<file path="src/rtl/adc_seq_ctrl_if.sv">
// Host and ADC-side signals of the ADC sweep sequencer, grouped as one bundle.
// The sequencer connects through the slave modport; the host/ADC side uses master.
interface adc_seq_ctrl_if #(
   parameter int NUM_CH = 8,
   parameter int DW     = 14
);
   logic                 init_req;
   logic                 start;
   logic                 stop;
   logic                 cont_mode;
   logic [NUM_CH-1:0]    ch_mask;
   logic                 int_l;
   logic                 sdi;
   logic                 sclk;
   logic                 fs;
   logic                 sdo;
   logic                 cs_l;
   logic                 cstart;
   logic                 busy;
   logic                 dat_valid;
   logic [NUM_CH*DW-1:0] dat_bus;
   logic                 timeout_err;

   modport master (
      output init_req, start, stop, cont_mode, ch_mask, int_l, sdi,
      input  sclk, fs, sdo, cs_l, cstart, busy, dat_valid, dat_bus, timeout_err
   );

   modport slave (
      input  init_req, start, stop, cont_mode, ch_mask, int_l, sdi,
      output sclk, fs, sdo, cs_l, cstart, busy, dat_valid, dat_bus, timeout_err
   );
endinterface

</file>
<file path="src/rtl/adc_seq_ctrl.sv">
// Serial ADC sweep sequencer: init/config frames, per-channel select frames,
// wait for end-of-conversion, then one read frame per enabled channel.
module adc_seq_ctrl #(
   parameter int          NUM_CH    = 8,
   parameter int          DW        = 14,
   parameter int          FRAME_LEN = 24,
   parameter logic [15:0] INIT_WORD = 16'hA000,
   parameter logic [15:0] CFG_WORD  = 16'hAA40,
   parameter logic [15:0] RD_CMD    = 16'hE000,
   parameter int          TIMEOUT   = 4095
) (
   input logic         clk,
   input logic         rst,
   adc_seq_ctrl_if.slave bus
);
   localparam int CW = $clog2(FRAME_LEN + 1);
   localparam int WW = $clog2(TIMEOUT + 1);

   typedef enum logic [2:0] {IDLE, INIT, CFG, SEL, WAIT_INT, READ, DONE} state_t;

   state_t               state, state_n;
   logic [CW-1:0]        cnt, cnt_n;
   logic [3:0]           ch, ch_n;
   logic [WW-1:0]        wcnt, wcnt_n;
   logic [NUM_CH-1:0]    mask_l;
   logic                 cont_l, stop_l, tmo, tmo_n;
   logic                 latch, sample, wr;
   logic [1:0]           int_sync;
   logic                 int_d;
   logic [DW-1:0]        shreg, shreg_n;
   logic [NUM_CH*DW-1:0] dat;
   logic                 in_frame, fend, fall, busy;
   logic [15:0]          word;
   logic [3:0]           bit_idx;
   logic [4:0]           first_ch, next_ch;

   // Lowest enabled channel at or above 'from'; bit 4 set means none left.
   function automatic logic [4:0] find_ch(input logic [NUM_CH-1:0] m, input int from);
      logic [4:0] r;
      r = 5'h10;
      for (int i = NUM_CH - 1; i >= 0; i--)
         if (m[i] && i >= from) r = {1'b0, 4'(i)};
      return r;
   endfunction

   assign first_ch = find_ch(mask_l, 0);
   assign next_ch  = find_ch(mask_l, int'(ch) + 1);
   assign in_frame = state inside {INIT, CFG, SEL, READ};
   assign fend     = cnt == CW'(FRAME_LEN);
   assign bit_idx  = 4'(CW'(16) - cnt);
   assign busy     = state != IDLE;
   assign fall     = int_d & ~int_sync[1];
   assign shreg_n  = sample ? {shreg[DW-2:0], bus.sdi} : shreg;

   always_comb begin
      word = 16'h0000;
      case (state)
         INIT:    word = INIT_WORD;
         CFG:     word = CFG_WORD;
         SEL:     word = {ch, 12'h000};
         READ:    word = RD_CMD;
         default: word = 16'h0000;
      endcase
   end

   always_comb begin
      state_n = state;
      cnt_n   = '0;
      ch_n    = ch;
      wcnt_n  = '0;
      tmo_n   = 1'b0;
      latch   = 1'b0;
      sample  = 1'b0;
      wr      = 1'b0;
      if (in_frame && !fend) cnt_n = cnt + 1'b1;
      case (state)
         IDLE: begin
            if (bus.init_req) state_n = INIT;
            else if (bus.start && |bus.ch_mask) begin
               state_n = CFG;
               latch   = 1'b1;
            end
         end
         INIT: if (fend) state_n = IDLE;
         CFG: begin
            if (fend) begin
               state_n = SEL;
               ch_n    = first_ch[3:0];
            end
         end
         SEL: begin
            if (fend) begin
               if (!next_ch[4]) ch_n = next_ch[3:0];
               else begin
                  state_n = WAIT_INT;
                  ch_n    = first_ch[3:0];
               end
            end
         end
         WAIT_INT: begin
            wcnt_n = wcnt + 1'b1;
            if (fall) state_n = READ;
            else if (wcnt == WW'(TIMEOUT - 1)) begin
               state_n = IDLE;
               tmo_n   = 1'b1;
            end
         end
         READ: begin
            sample = cnt >= CW'(1) && cnt <= CW'(DW);
            if (fend) begin
               wr = 1'b1;
               if (!next_ch[4]) ch_n = next_ch[3:0];
               else state_n = DONE;
            end
         end
         DONE: begin
            // A stop arriving in this very cycle still ends continuous mode.
            if (cont_l && !(stop_l || bus.stop)) begin
               state_n = SEL;
               ch_n    = first_ch[3:0];
            end else state_n = IDLE;
         end
         default: state_n = IDLE;
      endcase
   end

   always_ff @(posedge clk or negedge rst) begin
      if (!rst) begin
         state    <= IDLE;
         cnt      <= '0;
         ch       <= '0;
         wcnt     <= '0;
         mask_l   <= '0;
         cont_l   <= 1'b0;
         stop_l   <= 1'b0;
         tmo      <= 1'b0;
         int_sync <= 2'b11;
         int_d    <= 1'b1;
         dat      <= '0;
      end else begin
         state    <= state_n;
         cnt      <= cnt_n;
         ch       <= ch_n;
         wcnt     <= wcnt_n;
         tmo      <= tmo_n;
         int_sync <= {int_sync[0], bus.int_l};
         int_d    <= int_sync[1];
         if (latch) begin
            mask_l <= bus.ch_mask;
            cont_l <= bus.cont_mode;
         end
         if (state_n == IDLE) stop_l <= 1'b0;
         else if (busy && bus.stop) stop_l <= 1'b1;
         for (int k = 0; k < NUM_CH; k++)
            if (wr && ch == 4'(k)) dat[k*DW +: DW] <= shreg_n;
      end
   end

   always_ff @(posedge clk) shreg <= shreg_n;

   assign bus.sclk        = clk;
   assign bus.cstart      = 1'b1;
   assign bus.cs_l        = ~busy;
   assign bus.busy        = busy;
   assign bus.fs          = in_frame && cnt == '0;
   assign bus.sdo         = (in_frame && cnt >= CW'(1) && cnt <= CW'(16)) ? word[bit_idx] : 1'b0;
   assign bus.dat_valid   = state == DONE;
   assign bus.dat_bus     = dat;
   assign bus.timeout_err = tmo;
endmodule
</file>
<file path="src/flat_wrapper.sv">
// flat-port wrapper written by rule: the top's interface ports become plain ports
module adc_seq_ctrl_flat 
#(
   parameter int          NUM_CH    = 8,
   parameter int          DW        = 14,
   parameter int          FRAME_LEN = 24,
   parameter logic [15:0] INIT_WORD = 16'hA000,
   parameter logic [15:0] CFG_WORD  = 16'hAA40,
   parameter logic [15:0] RD_CMD    = 16'hE000,
   parameter int          TIMEOUT   = 4095
)
  (clk, rst, bus_init_req, bus_start, bus_stop, bus_cont_mode, bus_ch_mask, bus_int_l, bus_sdi, bus_sclk, bus_fs, bus_sdo, bus_cs_l, bus_cstart, bus_busy, bus_dat_valid, bus_dat_bus, bus_timeout_err);
  adc_seq_ctrl_if #(.NUM_CH(NUM_CH), .DW(DW)) bus_i ();
  input logic clk;
  input logic rst;
  input wire logic [$bits(bus_i.init_req)-1:0] bus_init_req;
  input wire logic [$bits(bus_i.start)-1:0] bus_start;
  input wire logic [$bits(bus_i.stop)-1:0] bus_stop;
  input wire logic [$bits(bus_i.cont_mode)-1:0] bus_cont_mode;
  input wire logic [$bits(bus_i.ch_mask)-1:0] bus_ch_mask;
  input wire logic [$bits(bus_i.int_l)-1:0] bus_int_l;
  input wire logic [$bits(bus_i.sdi)-1:0] bus_sdi;
  output wire logic [$bits(bus_i.sclk)-1:0] bus_sclk;
  output wire logic [$bits(bus_i.fs)-1:0] bus_fs;
  output wire logic [$bits(bus_i.sdo)-1:0] bus_sdo;
  output wire logic [$bits(bus_i.cs_l)-1:0] bus_cs_l;
  output wire logic [$bits(bus_i.cstart)-1:0] bus_cstart;
  output wire logic [$bits(bus_i.busy)-1:0] bus_busy;
  output wire logic [$bits(bus_i.dat_valid)-1:0] bus_dat_valid;
  output wire logic [$bits(bus_i.dat_bus)-1:0] bus_dat_bus;
  output wire logic [$bits(bus_i.timeout_err)-1:0] bus_timeout_err;
  assign bus_i.init_req = bus_init_req;
  assign bus_i.start = bus_start;
  assign bus_i.stop = bus_stop;
  assign bus_i.cont_mode = bus_cont_mode;
  assign bus_i.ch_mask = bus_ch_mask;
  assign bus_i.int_l = bus_int_l;
  assign bus_i.sdi = bus_sdi;
  assign bus_sclk = bus_i.sclk;
  assign bus_fs = bus_i.fs;
  assign bus_sdo = bus_i.sdo;
  assign bus_cs_l = bus_i.cs_l;
  assign bus_cstart = bus_i.cstart;
  assign bus_busy = bus_i.busy;
  assign bus_dat_valid = bus_i.dat_valid;
  assign bus_dat_bus = bus_i.dat_bus;
  assign bus_timeout_err = bus_i.timeout_err;
  adc_seq_ctrl #(.NUM_CH(NUM_CH), .DW(DW), .FRAME_LEN(FRAME_LEN), .INIT_WORD(INIT_WORD), .CFG_WORD(CFG_WORD), .RD_CMD(RD_CMD), .TIMEOUT(TIMEOUT)) u_core (.clk(clk), .rst(rst), .bus(bus_i));
endmodule
</file>
<file path="config.mk">
export PLATFORM = ihp-sg13g2
export DESIGN_NAME = adc_seq_ctrl_flat
export DESIGN_NICKNAME = d
export VERILOG_FILES = /design/src/rtl/adc_seq_ctrl_if.sv /design/src/rtl/adc_seq_ctrl.sv /design/src/flat_wrapper.sv
export SDC_FILE = /design/constraint.sdc
export NUM_CORES = 1
export LEC_CHECK = 0
export CORE_ASPECT_RATIO = 1.4
export CORE_UTILIZATION = 55
export DETAILED_ROUTE_END_ITERATION = 6
export DONT_BUFFER_PORTS = 1
export PLACE_DENSITY = 0.75
export SYNTH_ARGS = -nofsm -noshare
export SYNTH_HDL_FRONTEND = slang
export SYNTH_SLANG_ARGS = --single-unit
</file>
<file path="constraint.sdc">
create_clock -name clk -period 2.22 [get_ports clk]
set_clock_uncertainty 0.05 [all_clocks]
set_input_delay 0 -clock clk [delete_from_list [all_inputs] [get_ports clk]]
set_output_delay 0 -clock clk [all_outputs]
set_load 0.05 [all_outputs]
</file>
# [Word level (Yosys, flattened, before mapping)]
# Cells that the tools add are included.
[classes] addsub=4 mul=0 div=0 magnitude_cmp=12 eq_ne=20 shifts=0 muxes=53 bitwise=3 reduce_logical=37
[ops] cell="$ge 4x32->1 const A" count=4
[ops] cell="$ge 3x32->1 const A" count=2
[ops] cell="$pmux 16 s4" count=1
[ops] cell="$mux 4" count=13
[ops] cell="$mux 5" count=9
[ops] cell="$mux 3" count=11
[ops] cell="$ge 1x32->1 const A" count=1
[ops] cell="$ge 2x32->1 const A" count=1
[ops] cell="$logic_and 1x1->1" count=24
[ops] cell="$pmux 3 s7" count=1
[ops] cell="$eq 4x3->1 const B" count=4
[ops] cell="$pmux 4 s4" count=1
[ops] cell="$mux 14" count=1
[ops] cell="$mux 1" count=13
[ops] cell="$add 12x1->12 const B" count=1
[ops] cell="$eq 12x12->1 const B" count=1
[ops] cell="$mux 12" count=1
[ops] cell="$eq 3x3->1 const B" count=3
[ops] cell="$eq 4x2->1 const B" count=2
[ops] cell="$ne 2x1->1 const B" count=4
[ops] cell="$reduce_bool 4->1" count=2
[ops] cell="$reduce_or 8->1" count=1
[ops] cell="$eq 3x2->1 const B" count=2
[ops] cell="$logic_not 3->1" count=2
[ops] cell="other kinds (22)" count=24
[word_totals] ff_bits=164 latchBits=0 ramBits=0 romBits=0 memories=0

# [Longest topological paths before layout]
# Gate-level depths: netlist of the first run.
[depth] depth_word=16 ltp_mapped=11 ltp_nobuf=7

==> results of run 1 <==
==> state kept, by name, indices dropped and copies added (netlist names) <==
register and count:
u_core.bus.dat_bus 112, u_core.bus.timeout_err 1, u_core.ch 3, u_core.cnt 5, u_core.cont_l 1, u_core.int_d 1, u_core.int_sync 2, u_core.mask_l 8
u_core.shreg 14, u_core.state 3, u_core.stop_l 1, u_core.wcnt 12
==> layout make-up <==
cell class                 count  area [um2]  share of cell area [%]
inverter                      29         191                    1.30
clock buffer                  49        1500                    10.3
timing repair buffer          60         659                    4.49
multi-input combinational    402        4200                    28.6
clock inverter                 3        16.3                   0.111
sequential                   163        7990                    54.5
tie                           15         109                   0.742
==> how the worst max path moves through the flow <==
stage                         start                      to  slack, ps  depth (start not counted)
detailed placement  u_core.state[0]  u_core.bus.dat_bus[38]        320                          9
global placement    u_core.state[0]  u_core.bus.dat_bus[37]        410                          9
global route        u_core.state[0]  u_core.bus.dat_bus[65]        150                          8
floorplan           u_core.state[0]           u_core.stop_l        530                          9
finish              u_core.state[0]  u_core.bus.dat_bus[38]        280                          9
CTS                 u_core.state[0]  u_core.bus.dat_bus[38]        320                          9
==> kinds of logic (layout without fill, tap and decap cells) <==
logic type / after synthesis / after routing
xor gates and xnor gates: 14 / 14
AOI/OAI and AO/OA: 132 / 132
DFF: 163 / 163
muxes: 51 / 51
buffers and inverters: 71 / 141
other: 1 / 15
and+or+nand+nor: 205 / 205
==> worst max-delay path, delay by kind of cell (launching register included) <==
family,cells,cell delay [ps]
buf+inv,4,570
simple gates,3,640
mux,1,100
flops,1,260
compound gates,1,200
==> routing by layer <==
layer	track usage, %	routed length (um)	vias to the layer above	share of wire, %
Metal5	0	5	-	0.020
Metal4	0.0367	635	2	2.6
Metal3	13.9	10500	120	43
Metal2	24.2	13600	2366	55
Metal1	-	-	2433	-
==> layout by cell type, fill, tap and decap left out, types with 2 or more instances in the layout <==
cell type | Yosys | final
and3_1 | 2 | 2
a22oi_1 | 5 | 5
buf_1 | 8 | 37
or3_2 | 2 | 2
a21oi_2 | 14 | 14
tiehi | 1 | 15
nor2_2 | 2 | 2
nand3_1 | 9 | 9
buf_16 | 1 | 17
nor3_1 | 8 | 8
inv_1 | 23 | 26
dfrbpq_1 | 163 | 163
and4_1 | 3 | 3
nand4_1 | 3 | 3
mux2_1 | 47 | 47
xor2_1 | 6 | 6
nor4_1 | 7 | 7
nand2b_1 | 12 | 12
or3_1 | 2 | 2
buf_8 | 12 | 34
nand2_1 | 59 | 59
inv_4 | 6 | 6
a21oi_1 | 45 | 45
buf_2 | 10 | 3
o21ai_1 | 60 | 60
nor2_1 | 59 | 59
and2_1 | 6 | 6
a221oi_1 | 6 | 6
dlygate4sd3_1 | 0 | 18
or2_1 | 3 | 3
xnor2_1 | 8 | 8
nor2b_1 | 20 | 20
mux2_2 | 4 | 4
nand2_2 | 3 | 3
a21o_1 | 2 | 2
==> where the power goes <==
| group | total, mW | switching, mW | internal (mW) |
|---|---|---|---|
| clock network | 3.09 | 0.954 | 2.14 |
| logic | 0.932 | 0.672 | 0.260 |
| registers | 4.26 | 0.0923 | 4.16 |
==> impl_summary.log, run 1 <==
[metrics] outcome: finished with violations
[metrics] failing checks: negative hold slack, max-fanout violations
[metrics] worst skew pair latency: 360 ps
[metrics] final-report hold violation count: 1
[metrics] number of distinct library cells after synthesis: 40
[metrics] actual transition at the worst max-transition pin: 828 ps
[metrics] count of cells along the worst hold path: 0
[metrics] clk slew on worst S/H paths: 30 ps
[metrics] Hold Path Origin: clk
[metrics] reg2reg path depth: 9
[metrics] power consumption: 8.28 mW
[metrics] fin cells: 721
[metrics] list of most frequent post-synthesis cells: 163 x dfrbpq_1, 60 x o21ai_1, 59 x nand2_1, 59 x nor2_1, 47 x mux2_1
[metrics] Setup Total Neg Slack: 0 ps
[metrics] height of the die: 217 um
[metrics] per-cell routed wire length: 34.3 um
[metrics] multiplexer fraction of the synthesized cell area: 7.16%
[metrics] crit start category: flop
[metrics] combined area of all synthesized cells: 0.0130 mm2
[metrics] quantity of I/O buffers inserted on ports: 0
[metrics] sequence of cells on the critical path: nand3b_1 > nor3_1 > and2_1 > buf_8 > buf_1 > buf_1 > a21oi_2 > inv_4 > mux2_1
[metrics] number of global-route vias before repair: 5,007
[metrics] cell area after placement: 0.0128 mm2
[metrics] Starting DRT DRC Count: 288
[metrics] overall via count from detail_route: 4,921
[metrics] final number of max-transition violations: 0
[metrics] min setup slack post-route: 277 ps
[metrics] final worst-path cycle share: 87.5%
[metrics] GRT Util Overall: 9.32%
[metrics] CP max stage delay: 260 ps
[metrics] Tightest Hold Check Type: clock port to primary output
[metrics] routed wire length: 24,800 um
[metrics] Clock Root Buffer: buf_8
[metrics] ratio of cells with drive above 1 in the final layout: 12.2%
[metrics] fraction of the mapped netlist area in simple logic gates: 13.4%
[metrics] dominant register cell in the synthesized netlist: dfrbpq_1
[metrics] Antenna Nets Post-Route: 0
[metrics] post-layout net count: 736
[metrics] complex-gate fraction of the synthesized area: 10.2%
[metrics] RSZ-0062 raised after global routing: false
[metrics] final cell utilization of the core: 63.7%
[metrics] max-fanout violation count: 3
[metrics] number of H-tree branching levels: 5
[metrics] biggest fanout along the worst timing path: 8
[metrics] combinational family with the most area after synthesis: simple AND/OR/NAND/NOR gates
[metrics] synthesized netlist cell count: 637
[metrics] number of antenna violations at the first check in global routing: 0
[metrics] CORE AREA: 0.0230 mm2
[metrics] number of clock sinks: 163
[metrics] slowest cell on the critical path: dfrbpq_1
[metrics] clock buffers created by TritonCTS: 49
[metrics] width of the die: 165 um
[metrics] iteration count of the initial detailed-routing pass: 4
[metrics] Worst path most repeated cell: buf_1
[metrics] Critical Path End Type: flop
[metrics] Slew headroom: 67.0%
[metrics] post-CTS setup buffer count: 0
[metrics] global route total overflow: 0
[metrics] post-route worst hold slack: -47.5 ps
[metrics] Die ar.: 0.0358 mm2
[metrics] Initial Utilization: 56.5%
[metrics] most frequent cell after synthesis: dfrbpq_1
[metrics] required time at the worst-slack endpoint: 2410 ps
[metrics] dpl hpwl: 18,100 um
[metrics] synthesis-to-layout area growth: 12.6%
[metrics] CTS tree: done
[metrics] fill count: 1,038
[metrics] Clock Tree Buf Depth: 3
[metrics] Yosys warnings: 1
[metrics] maximum number of pins on one net before global-route repair: 150
[metrics] top area cells in the synthesized netlist: dfrbpq_1 61%, mux2_1 6.6%, o21ai_1 4.2%, nand2_1 3.3%, nor2_1 3.3%
[metrics] antenna diode count: 0
[metrics] register-to-register path setup slack: 280 ps
[metrics] wire length of the first global-routing pass: 37,600 um
[metrics] total of max-cap violations: 0
[metrics] placed cell count: 650
[metrics] Vias/cell: 6.83
[metrics] number of tapcells: 0
[metrics] top achievable clock speed: 0.515 GHz
[metrics] number of instances resized during post-cts repair: 0
[metrics] register area share after synthesis: 61.3%
[metrics] pwr/cell area: 565 mW/mm2
[metrics] Ports: 136
[metrics] cts hold-fix bufs: 17
[metrics] end of the worst hold path: bus_sclk
[metrics] final instance area: 0.0147 mm2
[metrics] final period demand of the worst path: 1940 ps
[metrics] leakage power figure: 640 nW
[metrics] routability cong.: 0.587
[metrics] endpoint of the worst register-to-register path: u_core.bus.dat_bus[38]
[metrics] syn_area_per_cell: 20.4 um2
[metrics] post-synthesis share of cell area spent on xor and xnor gates: 1.56%
[metrics] flop and latch count out of synthesis: 163
[metrics] cell accounting for the most synthesized area: dfrbpq_1
[metrics] drc violations: 0
[metrics] pre-CTS WS: 324 ps
[metrics] Setup-failing EPs final: 0
[metrics] WS Path Type: flop to flop
[metrics] worst path arrival time: 2130 ps
[metrics] worst reg2reg path startpoint: u_core.state[0]
[metrics] top cell type's share of synthesized area: 61.3%
[metrics] VDD IR-drop max: 6.07 mV
[metrics] standard-cell row count: 47
Note: power is estimated with default switching activity, not from simulation.
==> run 2: changes to the inputs <==
--- a/config.mk
+++ b/config.mk
@@ -13,3 +13,4 @@
 export SYNTH_ARGS = -nofsm -noshare
 export SYNTH_HDL_FRONTEND = slang
 export SYNTH_SLANG_ARGS = --single-unit
+export TNS_END_PERCENT = 1
==> constraint.sdc (replaced) <==
create_clock -name clk -period 2.1 [get_ports clk]
set_clock_uncertainty 0.05 [all_clocks]
set_input_delay 0 -clock clk [delete_from_list [all_inputs] [get_ports clk]]
set_output_delay 0 -clock clk [all_outputs]
set_load 0.05 [all_outputs]
==> run 2 against run 1 <==
Effect of this change: the run still ends with negative hold slack, max-fanout violations unresolved; die area did not move; non-clock buffer count rose by 4; global-route usage rose by 0.096 points; sequential share of layout area fell by 0.53 points; hold slack barely moved; via count rose by 1.1%; critical path depth fell by 1; final area rose by 0.98%; combinational power rose by 9%; critical endpoint is now u_core.stop_l; largest power group unchanged.
==> impl_summary.log, run 2 (synthesis gave the netlist of run 1 again) <==
[metrics] outcome: finished with violations
[metrics] failing checks: negative hold slack, max-fanout violations
[metrics] per-cell routed wire length: 34.6 um (+0.91%)
[metrics] global route total overflow: 0 (unchanged)
[metrics] drc violations: 0 (unchanged)
[metrics] most frequent cells in the layout: 163 x dfrbpq_1, 60 x o21ai_1, 59 x nor2_1, 59 x nand2_1, 47 x mux2_1
[metrics] Setup-failing EPs final: 0 (unchanged)
[metrics] biggest fanout along the worst timing path: 8 (unchanged)
[metrics] cell area after placement: 0.0128 mm2 (+0.28%)
[metrics] Die ar.: 0.0358 mm2 (unchanged)
[metrics] DR WL Metal3: 10,600 um (+0.31%)
[metrics] quantity of I/O buffers inserted on ports: 0 (unchanged)
[metrics] Setup Total Neg Slack: 0 ps (unchanged)
[metrics] max FFs per register: 112 (unchanged)
[metrics] max-fanout violation count: 4 (+1)
[metrics] total of max-cap violations: 0 (unchanged)
[metrics] dpl hpwl: 17,700 um (-2.1%)
[metrics] routability cong.: 0.581 (-1.0%)
[metrics] clock buffers created by TritonCTS: 49 (unchanged)
[metrics] most frequent standard cell in the layout excluding fill and tap cells: dfrbpq_1
[metrics] Critical Path End Type: flop
[metrics] Clock Tree Buf Depth: 3 (unchanged)
[metrics] count of cells along the worst hold path: 0 (unchanged)
[metrics] post-route Metal2 wirelength: 13,900 um (+2.5%)
[metrics] wire length on Metal4: 632 um (-0.47%)
[metrics] final number of max-transition violations: 0 (unchanged)
[metrics] number of H-tree branching levels: 5 (unchanged)
[metrics] worst reg2reg path startpoint: u_core.ch[1]
[metrics] Clock Root Buffer: buf_8
[metrics] standard-cell row count: 47 (unchanged)
[metrics] final-report hold violation count: 1 (unchanged)
[metrics] Ports: 136 (unchanged)
[metrics] post-CTS setup buffer count: 0 (unchanged)
[metrics] height of the die: 217 um (unchanged)
[metrics] worst skew pair latency: 370 ps (about the same)
[metrics] CTS tree: done
[metrics] width of the die: 165 um (unchanged)
[metrics] Tightest Hold Check Type: clock port to primary output
[metrics] routed wire length: 25,100 um (+1.5%)
[metrics] register-to-register path setup slack: 210 ps (-60 ps)
[metrics] final period demand of the worst path: 1890 ps (-57.7 ps)
[metrics] RSZ-0062 raised after global routing: false
[metrics] CORE AREA: 0.0230 mm2 (unchanged)
[metrics] post-layout net count: 740 (+0.54%)
[metrics] antenna diode count: 0 (unchanged)
[metrics] end of the worst hold path: bus_sclk
[metrics] final instance area: 0.0148 mm2 (+0.98%)
[metrics] top achievable clock speed: 0.530 GHz (+3.1%)
[metrics] worst path arrival time: 2090 ps (-40 ps)
[metrics] pwr/cell area: 595 mW/mm2 (+5.3%)
[metrics] crit start category: flop
[metrics] reg2reg path depth: 8 (-1)
[metrics] synthesis-to-layout area growth: 13.7%
[metrics] Starting DRT DRC Count: 353 (+23%)
[metrics] number of antenna violations at the first check in global routing: 0 (unchanged)
[metrics] clk slew on worst S/H paths: 30 ps (about the same)
[metrics] VDD IR-drop max: 5.55 mV (-8.7%)
[metrics] required time at the worst-slack endpoint: 2300 ps (-110 ps)
[metrics] Hold Path Origin: clk
[metrics] WS Path Type: flop to flop
[metrics] number of tapcells: 0 (unchanged)
[metrics] ratio of cells with drive above 1 in the final layout: 12.7% (+0.48 points)
[metrics] iteration count of the initial detailed-routing pass: 4 (unchanged)
[metrics] Antenna Nets Post-Route: 0 (unchanged)
[metrics] number of clock sinks: 163 (unchanged)
[metrics] post-route worst hold slack: -47.2 ps (+0.357 ps)
[metrics] Vias/cell: 6.86 (+0.50%)
[metrics] Slew headroom: 81.8% (+15 points)
[metrics] number of global-route vias before repair: 5,005 (-0.040%)
[metrics] overall via count from detail_route: 4,973 (+1.1%)
[metrics] Initial Utilization: 56.5% (unchanged)
[metrics] maximum number of pins on one net before global-route repair: 150 (unchanged)
[metrics] wire length of the first global-routing pass: 37,800 um (+0.61%)
[metrics] final worst-path cycle share: 89.8% (+2.3 points)
[metrics] actual transition at the worst max-transition pin: 456 ps (-371 ps)
[metrics] GRT Util Overall: 9.41% (+0.096 points)
[metrics] endpoint of the worst register-to-register path: u_core.stop_l
[metrics] leakage power figure: 632 nW (-1.3%)
==> run 2: layout make-up <==
cell class	count	area, um2
Inverter	29	191
Timing Repair Buffer	64	802
Clock buffer	49	1500
Fill cell	1042	8220
Multi-Input combinational cell	402	4200
Clock inverter	3	16.3
Tie cell	15	109
Sequential cell	163	7990
==> run 2: repair_timing <==
item                      4_1_cts  5_1_grt
gates resized for setup         0        0
hold endpoints to repair      171      103
hold buffers                   18        4
==> run 2: worst max-delay path: stages (launching register included) <==
cell           delay (ps)
dfrbpq_1              210
buf_1                 180
nand2_1                80
o21ai_1               200
nand4_1               300
o21ai_1               210
nor4_1                100
a21oi_1                80
dlygate4sd3_1         370
==> run 2: stage by stage <==
| stage | hold WS [ps] | setup WS [ps] | total power, mW | util [%] | cells |
|---|---|---|---|---|---|
| 2_1_floorplan | 0.838 | 413 | 5.33 | - | 651 |
| 3_3_place_gp | -50.0 | 403 | 5.45 | 55.8 | 651 |
| 3_5_place_dp | -50.0 | 305 | 5.48 | 55.8 | 651 |
| 4_1_cts | -297 | 269 | 8.79 | 63.6 | 721 |
| 5_1_grt | -39.8 | 122 | 9.07 | 64.3 | 725 |
| 6_report | -47.2 | 215 | 8.80 | 64.3 | 725 |
==> run 2: worst max path at each step <==
stage                         endpoint            start  depth (start not counted)  slack (ps)
2_1_floorplan            u_core.stop_l  u_core.state[0]                          9         410
3_3_place_gp     u_core.bus.dat_bus[9]    u_core.cnt[1]                          7         400
3_5_place_dp   u_core.bus.dat_bus[104]    u_core.cnt[1]                          8         300
4_1_cts                  u_core.stop_l     u_core.ch[1]                          8         270
5_1_grt        u_core.bus.dat_bus[104]    u_core.cnt[1]                          8         120
6_report                 u_core.stop_l     u_core.ch[1]                          8         210
==> run 2: report_power, final <==
part / switching (mW) / internal [mW]
Combinational: 0.719 / 0.303
Clock: 1.03 / 2.26
Sequential: 0.0934 / 4.40
Total: 1.84 / 6.96
==> run 2: layer usage <==
metal | part of all wire, % | GRT usage, % | vias up
Metal2 | 55 | 24.4 | 2376
Metal3 | 42 | 14.0 | 140
Metal4 | 2.5 | 0.122 | 0
Metal1 | - | - | 2457
Metal5 | 0 | 0 | -
